File: config.mk
export PLATFORM = ihp-sg13g2
export DESIGN_NAME = voting_seq_ctrl
export DESIGN_NICKNAME = d
export VERILOG_FILES = /design/src/rtl/voting_pkg.sv /design/src/rtl/voting_tally_bank.sv /design/src/rtl/voting_seq_ctrl.sv
export SDC_FILE = /design/constraint.sdc
export NUM_CORES = 1
export LEC_CHECK = 0
export BUFFER_PORTS_ARGS = -buffer_cell sg13g2_buf_2
export CAP_MARGIN = 20
export CORE_UTILIZATION = 26
export CTS_BUF_LIST = sg13g2_buf_8
export CTS_CLUSTER_DIAMETER = 60
export DETAILED_ROUTE_END_ITERATION = 12
export PLACE_DENSITY = 0.41
export SLEW_MARGIN = 20
export SYNTH_ARGS = -nofsm -noshare
export SYNTH_HDL_FRONTEND = slang
export SYNTH_SLANG_ARGS = --single-unit
File: constraint.sdc
create_clock -name clk -period 1.3 [get_ports clk]
set_input_delay 0.065 -clock clk [delete_from_list [all_inputs] [get_ports clk]]
set_output_delay 0.065 -clock clk [all_outputs]
set_load 0.05 [all_outputs]
File: src/rtl/voting_pkg.sv
// ============================================================================
//  Module   : voting_pkg
//  Purpose  : Shared types and width helpers for the sequential voting front
//             end (state encoding, tally / candidate / ballot sizing).
//  Revision : 1.0 - initial release
// ============================================================================
`default_nettype none

package voting_pkg;

  // Election controller states
  typedef enum logic [1:0] {
    IDLE    = 2'd0,
    COLLECT = 2'd1,
    SCAN    = 2'd2,
    DONE    = 2'd3
  } state_t;

  // Tally width: one extra bit so a unanimous 2**M vote fits without wrap
  function automatic int tally_width(input int m);
    return m + 1;
  endfunction

  // Number of candidates for an N-bit ballot
  function automatic int num_cand(input int n);
    return 1 << n;
  endfunction

  // Number of ballots cast per election
  function automatic int num_vote(input int m);
    return 1 << m;
  endfunction

endpackage

`default_nettype wire

File: src/rtl/voting_tally_bank.sv
// ============================================================================
//  Module   : voting_tally_bank
//  Purpose  : Register array of per-candidate tallies. Synchronous clear,
//             single-cycle increment of one entry, combinational read port.
//  Revision : 1.0 - initial release
// ============================================================================
`default_nettype none

module voting_tally_bank
  import voting_pkg::*;
#(
  parameter int N = 2,
  parameter int W = 3
) (
  input  logic         clk,
  input  logic         rst_n,
  input  logic         clear,
  input  logic         inc_en,
  input  logic [N-1:0] inc_idx,
  input  logic [N-1:0] rd_idx,
  output logic [W-1:0] rd_data
);

  localparam int NCAND = num_cand(N);

  logic [W-1:0] r_tally [NCAND];

  // Clear wins over increment so a new election never inherits a stray ballot
  always_ff @(posedge clk or negedge rst_n) begin
    if (!rst_n) begin
      for (int i = 0; i < NCAND; i++) r_tally[i] <= '0;
    end else if (clear) begin
      for (int i = 0; i < NCAND; i++) r_tally[i] <= '0;
    end else if (inc_en) begin
      for (int i = 0; i < NCAND; i++) begin
        if (inc_idx == N'(i)) r_tally[i] <= r_tally[i] + W'(1);
      end
    end
  end

  assign rd_data = r_tally[rd_idx];

endmodule

`default_nettype wire

File: src/rtl/voting_seq_ctrl.sv
// ============================================================================
//  Module   : voting_seq_ctrl
//  Purpose  : Sequential voting front end. Accepts 2**M ballots over a
//             valid/ready handshake, tallies them per candidate, scans the
//             tallies one per cycle and presents the winner (ties -> lowest
//             index) with its count.
//  Revision : 1.0 - initial release
// ============================================================================
`default_nettype none

module voting_seq_ctrl
  import voting_pkg::*;
#(
  parameter int N = 2,
  parameter int M = 2
) (
  input  logic         clk,
  input  logic         rst_n,
  input  logic         start,
  input  logic [N-1:0] vote,
  input  logic         vote_valid,
  output logic         vote_ready,
  output logic         busy,
  output logic         winner_valid,
  output logic [N-1:0] winner,
  output logic [M:0]   winner_count
);

  localparam int TALLY_W = tally_width(M);
  localparam int NVOTE   = num_vote(M);

  state_t               r_state;
  state_t               w_state_nxt;
  logic                 w_clear;
  logic                 w_accept;
  logic                 w_last_ballot;
  logic                 w_scan_end;
  logic [M:0]           r_ballot_cnt;
  logic [M:0]           w_cnt_inc;
  logic [N:0]           r_scan_idx;
  logic [N-1:0]         r_best_idx;
  logic [TALLY_W-1:0]   r_best_cnt;
  logic [TALLY_W-1:0]   w_rd_data;
  logic [N-1:0]         r_winner;
  logic [TALLY_W-1:0]   r_winner_count;

  assign w_accept      = vote_valid && vote_ready;
  assign w_cnt_inc     = r_ballot_cnt + (M+1)'(1);
  assign w_last_ballot = (w_cnt_inc == (M+1)'(NVOTE));
  // Index has one spare MSB: it reaches 2**N after the last candidate
  assign w_scan_end    = r_scan_idx[N];

  voting_tally_bank #(
    .N (N),
    .W (TALLY_W)
  ) u_tally_bank (
    .clk     (clk),
    .rst_n   (rst_n),
    .clear   (w_clear),
    .inc_en  (w_accept),
    .inc_idx (vote),
    .rd_idx  (r_scan_idx[N-1:0]),
    .rd_data (w_rd_data)
  );

  // State register
  always_ff @(posedge clk or negedge rst_n) begin
    if (!rst_n) r_state <= IDLE;
    else        r_state <= w_state_nxt;
  end

  // Next-state and handshake/status outputs; start is ignored while busy
  always_comb begin
    w_state_nxt  = r_state;
    vote_ready   = 1'b0;
    busy         = 1'b0;
    winner_valid = 1'b0;
    w_clear      = 1'b0;
    unique case (r_state)
      IDLE: begin
        if (start) begin
          w_clear     = 1'b1;
          w_state_nxt = COLLECT;
        end
      end
      COLLECT: begin
        vote_ready = 1'b1;
        busy       = 1'b1;
        if (vote_valid && w_last_ballot) w_state_nxt = SCAN;
      end
      SCAN: begin
        busy = 1'b1;
        if (w_scan_end) w_state_nxt = DONE;
      end
      DONE: begin
        winner_valid = 1'b1;
        if (start) begin
          w_clear     = 1'b1;
          w_state_nxt = COLLECT;
        end
      end
      default: w_state_nxt = IDLE;
    endcase
  end

  // Ballot counter: cleared on election open, advanced per accepted ballot
  always_ff @(posedge clk or negedge rst_n) begin
    if (!rst_n)        r_ballot_cnt <= '0;
    else if (w_clear)  r_ballot_cnt <= '0;
    else if (w_accept) r_ballot_cnt <= w_cnt_inc;
  end

  // Max scan: strict greater-than keeps the lowest index on ties
  always_ff @(posedge clk or negedge rst_n) begin
    if (!rst_n) begin
      r_scan_idx <= '0;
      r_best_idx <= '0;
      r_best_cnt <= '0;
    end else if (w_accept && w_last_ballot) begin
      r_scan_idx <= '0;
      r_best_idx <= '0;
      r_best_cnt <= '0;
    end else if (r_state == SCAN && !w_scan_end) begin
      if (w_rd_data > r_best_cnt) begin
        r_best_idx <= r_scan_idx[N-1:0];
        r_best_cnt <= w_rd_data;
      end
      r_scan_idx <= r_scan_idx + (N+1)'(1);
    end
  end

  // Result registers: updated only when the scan completes, so they keep the
  // previous election's values while a new one is in progress
  always_ff @(posedge clk or negedge rst_n) begin
    if (!rst_n) begin
      r_winner       <= '0;
      r_winner_count <= '0;
    end else if (r_state == SCAN && w_scan_end) begin
      r_winner       <= r_best_idx;
      r_winner_count <= r_best_cnt;
    end
  end

  assign winner       = r_winner;
  assign winner_count = r_winner_count;

endmodule

`default_nettype wire

==> results.sh, run 1 <==
export IMPL_status="finished, final reports clean"
export IMPL_cp_max_fo=5
export IMPL_drcViolationCount=0
export IMPL_yosys_cell_types_count=26
export IMPL_power_w=0.003723
export IMPL_coreArea_um2=10580
export IMPL_antenna_found_initial=0
export IMPL_synth_compound_area_share_pct=7.935
export IMPL_synth_fp_nets=163
export IMPL_peakVddDrop_uv=5373
export IMPL_grt_pass1_wl_mm=8.035
export IMPL_tap_cells=0
export IMPL_syn_cell_area_um2=2812
export IMPL_port_buffers=13
export IMPL_drt_initial_drc_count=42
export IMPL_slew_headroom_pct=87.43
export IMPL_hold_class="input pin to async pin"
export IMPL_gp_congestion=0.4592
export IMPL_yosysSeqAreaShare_pct=52.26
export IMPL_max_cap_violations=0
export IMPL_powerDensity_nw_per_um2=1160
export IMPL_timing_fmax_ghz=0.8416
export IMPL_worstMarginPinSlew_ns=0.3153
export IMPL_avgViaCountPerCell=6.192
export IMPL_cellLeakagePower_nw=472.8
export IMPL_cts_clk_slew_worst_paths_ns=0.03
export IMPL_synth_cells=157
export IMPL_ant_nets=0
export IMPL_n_antenna_cell=0
export IMPL_fin_skew_ns=0.003347
export IMPL_finalSetupTns_ns=0
export IMPL_slew_violations=0
export IMPL_io_pins=14
export IMPL_syn_to_final_growth_pct=14.13
export IMPL_insertion_delay_ns=0.17
export IMPL_grt_start_max_net_pins=9
export IMPL_ys_ff_latch=30
export IMPL_mostFrequentLayoutCell="dfrbpq_1"
export IMPL_grt_overflow=0
export IMPL_layout_common_cells="dfrbpq_1 (30), nor2_1 (21), inv_1 (16), buf_1 (15), buf_2 (14)"
export IMPL_synth_area_top_cells="dfrbpq_1 (52%), nor2_1 (5.4%), xnor2_1 (4.1%)"
export IMPL_grt_pass1_vias=1274
export IMPL_yosysTopAreaCell="dfrbpq_1"
export IMPL_fin_nets=199
export IMPL_cts_root_buf="buf_8"
export IMPL_crit_type="flip-flop to flip-flop"
export IMPL_die_x_um=139
export IMPL_initial_core_util_pct=26.58
export IMPL_grt_use_total_pct=3.871
export IMPL_wire_per_inst_um=25.08
export IMPL_cts_buffers=9
export IMPL_num_vias=1195
export IMPL_place_hpwl_mm=3.677
export IMPL_cts_tree="built"
export IMPL_arrival_ns=1.24
export IMPL_rows=27
export IMPL_cts_hold_buf=0
export IMPL_drive_gt1_share_pct=14.51
export IMPL_hold_viol_final=0
export IMPL_rsz0062_at_grt="false"
export IMPL_die_h_um=139
export IMPL_synth_top_cell_area_share_pct=52.26
export IMPL_drv_fanout=0
export IMPL_synth_mux_area_share_pct=6.000
export IMPL_avgSynthCellArea_um2=17.91
export IMPL_wl_mm=4.840
export IMPL_cts_max_level=3
export IMPL_synth_xor_area_share_pct=8.258
export IMPL_cp_required_ns=1.36
export IMPL_end_kind="flip-flop"
export IMPL_min_period_over_period_pct=91.40
export IMPL_cts_buffer_depth=2
export IMPL_fin_crit_ns=1.188
export IMPL_dr_pass1_iters=4
export IMPL_ys_warn_count=1
export IMPL_synth_simple_gate_area_share_pct=19.61
export IMPL_setup_violations=0
export IMPL_clock_sinks=30
export IMPL_synth_comb_area_leader="simple AND/OR/NAND/NOR gates"
export IMPL_fp_dieArea_um2=19320
export IMPL_setup_worst_path_start_class="flip-flop"
## flip-flops by register name (all words and copies together) (netlist names)
| register | flops |
|---|---|
| u_tally_bank.r_tally | 12 |
| r_best_idx | 2 |
| r_ballot_cnt | 3 |
| winner_count | 3 |
| r_state | 2 |
| r_scan_idx | 3 |
| r_best_cnt | 3 |
| winner | 2 |
## cells by family after synthesis
logic type | Yosys count
buffers and inverters | 19
multiplexers | 6
AO/OA/AOI/OAI | 22
XOR/XNOR | 16
AND/OR/NAND/NOR | 64
flip-flops | 30
## worst paths after layout
kind | startpoint | slack [ns] | to | cells past startpoint
max in group asynchronous | rst_n | 0.86 | u_tally_bank.r_tally[7]$_DFFE_PN0P_ | 2
hold / removal | rst_n | 0.14 | r_best_cnt[0]$_DFFE_PN0P_ | 1
setup reg to reg | r_scan_idx[0]$_DFFE_PN0P_ | 0.11 | r_best_idx[0]$_DFFE_PN0P_ | 5
setup / recovery | r_scan_idx[0]$_DFFE_PN0P_ | 0.11 | r_best_idx[0]$_DFFE_PN0P_ | 5
min in group clk | start | 0.14 | r_state[1]$_DFFE_PN0P_ | 3
hold reg to reg | winner_count[0]$_DFFE_PN0P_ | 0.28 | winner_count[0]$_DFFE_PN0P_ | 2
## report_power, final
group / switching (W) / internal [W]
clock: 0.000272 / 0.000511
combinational: 0.000603 / 0.000440
sequential: 0.000188 / 0.00171
total: 0.00106 / 0.00266
## area by class of cell
type | instances | area [µm²]
Inverter | 15 | 83.46
Timing Repair Buffer | 29 | 235.9
Sequential cell | 30 | 1470
Clock inverter | 2 | 10.89
Multi-Input combinational cell | 108 | 1198
Clock buffer | 9 | 212.3
Fill cell | 709 | 7372
## repair_timing
action / 4_1_cts / 5_1_grt
setup buffers: 0 / 2
endpoints found under the setup margin: 1 / 6
pin swaps: 0 / 1
resized for setup: 1 / 3
endpoints found under the hold margin: 0 / 0
## per-stage QoR
step	cells	setup slack (ns)	hold WS (ns)	cell area (µm²)	utilization [%]
5_1_grt	193	0.007471	0.1387	3210	30.33
6_report	193	0.1118	0.1385	3210	30.33
4_1_cts	191	0.01512	0.1316	3179	30.04
3_3_place_gp	180	0.004944	0.2719	2948	27.86
3_5_place_dp	180	0.01274	0.2770	2948	27.86
2_1_floorplan	157	0.1179	0.1620	2812	-
## worst max-delay path, cell delays in order (launching register included)
cell      delay [ns]
dfrbpq_1        0.20
mux4_1          0.28
nand3_1         0.16
and4_1          0.13
or3_1           0.17
a21o_1          0.12
## synthesized netlist by cell type
master     n
and4_1     1
nor3_2     1
nor2_1    21
dfrbpq_1  30
buf_8      1
inv_2      1
buf_16     1
a21oi_1    6
mux4_1     3
or2_1      1
a221oi_1   1
nor3_1    10
nand3b_1   1
a21o_1     5
mux2_1     3
o21ai_1   10
nand2_1   12
xor2_1     8
buf_1      2
inv_1     14
nand3_1    8
nor4_1     2
and2_1     3
nand2b_1   1
or3_1      3
xnor2_1    8
## routing by layer
metal	track usage, %	wire length (µm)	vias to the layer above
Metal3	5.877	2098	35
Metal1	-	-	628
Metal4	0.4824	221	0
Metal5	0	0	-
Metal2	9.648	2520	532
Power figures use the tool's default switching activity.
==> run 2: changes to the inputs <==
Settings changed: CORE_ASPECT_RATIO set to 2, GPL_TIMING_DRIVEN set to 0.
==> run 2 against run 1 <==
Compared with the run above:
- worst setup slack worse by 0.025 ns
- via count grew 1.9%
- register-to-register slack got worse by 0.02 ns
- maximum frequency shrank 2.1%
- die area grew 2.3%
- non-clock buffer count rose by 6
- critical path depth rose by 2
- sequential power hardly changed
- critical endpoint is now r_best_idx[1]$_DFFE_PN0P_
- total power increased by 5.3%
- global-route usage grew 0.16 points
- sequential share of layout area is 1.9 points lower
- combinational power rose by 18%
==> results.sh, run 2 (synthesis gave the netlist of run 1 again) <==
export IMPL_pwr_share_clk_pct=19.8
export IMPL_end_kind="flip-flop"
export IMPL_arrival_ns=1.27
export IMPL_cts_clk_slew_worst_paths_ns=0.02
export IMPL_mostFrequentLayoutCell="dfrbpq_1"
export IMPL_slew_headroom_pct=88.50
export IMPL_dp_cells=177
export IMPL_port_buffers=13
export IMPL_grt_pass1_wl_mm=8.114
export IMPL_initial_core_util_pct=26.84
export IMPL_grt_pass1_vias=1214
export IMPL_final_cells=199
export IMPL_syn_to_final_growth_pct=19.68
export IMPL_crit_start="r_state[1]$_DFFE_PN0P_"
export IMPL_insertion_delay_ns=0.17
export IMPL_reg2reg_setup_slack_ns=0.09
export IMPL_place_hpwl_mm=3.834
export IMPL_clock_sinks=30
export IMPL_largest_register_ffs=12
export IMPL_drive_gt1_share_pct=18.59
export IMPL_die_x_um=108.5
export IMPL_max_cap_violations=0
export IMPL_avgViaCountPerCell=6.121
export IMPL_rr_endpoint="r_best_idx[1]$_DFFE_PN0P_"
export IMPL_rsz0062_at_grt="true"
export IMPL_cp_max_fo=8
export IMPL_grt_start_max_net_pins=9
export IMPL_power_switching_share_pct=28.44
export IMPL_hold_class="input pin to flip-flop"
export IMPL_cts_buffer_depth=2
export IMPL_busiest_layer="Metal2"
export IMPL_drt_initial_drc_count=85
export IMPL_comb_power_share_pct=31.3
export IMPL_fin_skew_ns=0.002889
export IMPL_final_util_pct=32.12
export IMPL_regToRegStartpoint="r_state[1]$_DFFE_PN0P_"
export IMPL_peakVddDrop_uv=6302
export IMPL_n_antenna_cell=0
export IMPL_metal3_usage_pct=4.823
export IMPL_p_int_w=0.002805
export IMPL_crit_end="r_best_idx[1]$_DFFE_PN0P_"
export IMPL_fp_dieArea_um2=19760
export IMPL_largest_register="u_tally_bank.r_tally"
export IMPL_hold_viol_final=0
export IMPL_cts_max_level=3
export IMPL_status="finished, final reports clean"
export IMPL_cts_buffers=9
export IMPL_setup_worst_path_start_class="flip-flop"
export IMPL_drcViolationCount=0
export IMPL_antenna_found_initial=0
export IMPL_io_pins=14
export IMPL_fin_crit_ns=1.213
export IMPL_use_metal2_pct=12.38
export IMPL_gp_congestion=0.4675
export IMPL_grt_overflow=0
export IMPL_powerDensity_nw_per_um2=1165
export IMPL_crit_type="flip-flop to flip-flop"
export IMPL_layout_common_cells="dfrbpq_1 (26), nor2_1 (21), buf_1 (18), inv_1 (16), buf_2 (14)"
export IMPL_num_vias=1218
export IMPL_cp_required_ns=1.35
export IMPL_slew_violations=0
export IMPL_ant_nets=0
export IMPL_setup_violations=0
export IMPL_dr_pass1_iters=4
export IMPL_drv_fanout=0
export IMPL_fin_nets=205
export IMPL_use_metal4_pct=0
export IMPL_worst_r2r_path_depth=7
export IMPL_cellLeakagePower_nw=456.8
export IMPL_grt_use_total_pct=4.030
export IMPL_rows=38
export IMPL_wire_per_inst_um=25.82
export IMPL_p_seq_share_pct=48.8
export IMPL_wl_mm=5.139
export IMPL_cts_tree="built"
export IMPL_worstMarginPinSlew_ns=0.2884
export IMPL_min_period_over_period_pct=93.32
export IMPL_tap_cells=0
export IMPL_die_h_um=182.1
export IMPL_hold_slack_ns=0.1382
export IMPL_fin_ws_ns=0.08680
export IMPL_switching_power_w=0.001115
export IMPL_pre_cts_slack_ns=-0.1618
export IMPL_cts_root_buf="buf_8"
export IMPL_coreArea_um2=10480
export IMPL_timing_fmax_ghz=0.8243
-- run 2: cell count changes in the layout (fill, tap and decap cells not counted) --
cell	previous run	this run
and2_1	3	2
and2_2	0	1
buf_1	15	18
buf_16	0	2
buf_8	9	10
dfrbpq_1	30	26
dfrbpq_2	0	4
nor4_1	2	1
nor4_2	0	1
-- run 2: how the worst min path moves through the flow --
stage          cells after the start                          end                   startpoint  slack, ns
2_1_floorplan                      0  r_ballot_cnt[0]$_DFFE_PN0P_                        rst_n       0.16
3_3_place_gp                       2  winner_count[0]$_DFFE_PN0P_  winner_count[0]$_DFFE_PN0P_       0.27
3_5_place_dp                       2  winner_count[2]$_DFFE_PN0P_  winner_count[2]$_DFFE_PN0P_       0.27
4_1_cts                            3       r_state[1]$_DFFE_PN0P_                        start       0.12
5_1_grt                            3       r_state[1]$_DFFE_PN0P_                        start       0.13
6_report                           3       r_state[1]$_DFFE_PN0P_                        start       0.14
-- run 2: per-stage QoR --
step / cell area (µm²) / total power, W / setup TNS (ns)
floorplan: 2812 / 0.002693 / 0
global placement: 2930 / 0.002948 / -0.06725
detailed placement: 2981 / 0.002994 / -0.4855
CTS: 3231 / 0.003806 / 0
global route: 3366 / 0.004137 / -0.03810
finish: 3366 / 0.003921 / 0
-- run 2: per-layer routing --
layer / share of wire [%] / wire (µm)
Metal4: 2.0 / 105
Metal3: 35 / 1776
Metal2: 63 / 3258
Metal5: 0 / 0
-- run 2: critical path, stage by stage, from the launching register on --
cell and delay [ns]:
dfrbpq_2 0.21, nand3b_1 0.14, buf_8 0.11, buf_16 0.07, nor3_2 0.18, nor4_2 0.07, or3_1 0.19, a21o_1 0.12
-- run 2: repair_timing --
| action | 4_1_cts | 5_1_grt |
|---|---|---|
| setup buffers | 3 | 8 |
| hold buffers | 0 | 0 |
| endpoints found under the hold margin | 0 | 0 |
| gates resized for setup | 3 | 10 |
| setup endpoints to repair | 4 | 4 |
| pin swaps | 3 | 7 |
-- run 2: final cells by class --
type	instances	area, µm²
multi-input combinational	108	1210
inverter	15	83.46
clock buffer	9	212.3
timing repair buffer	31	288.5
sequential	30	1477
fill	718	7114
clock inverter	2	10.89
buffer	4	83.46
-- run 2: power groups by stage --
stage	clock, W	sequential [W]	combinational, W
after floorplan	0	0.00189	0.000807
final	0.000778	0.00191	0.00123
after global routing	0.000837	0.00195	0.00135
after detailed placement	0	0.00192	0.00108
after CTS	0.000798	0.00191	0.00110
after global placement	0	0.00191	0.00104
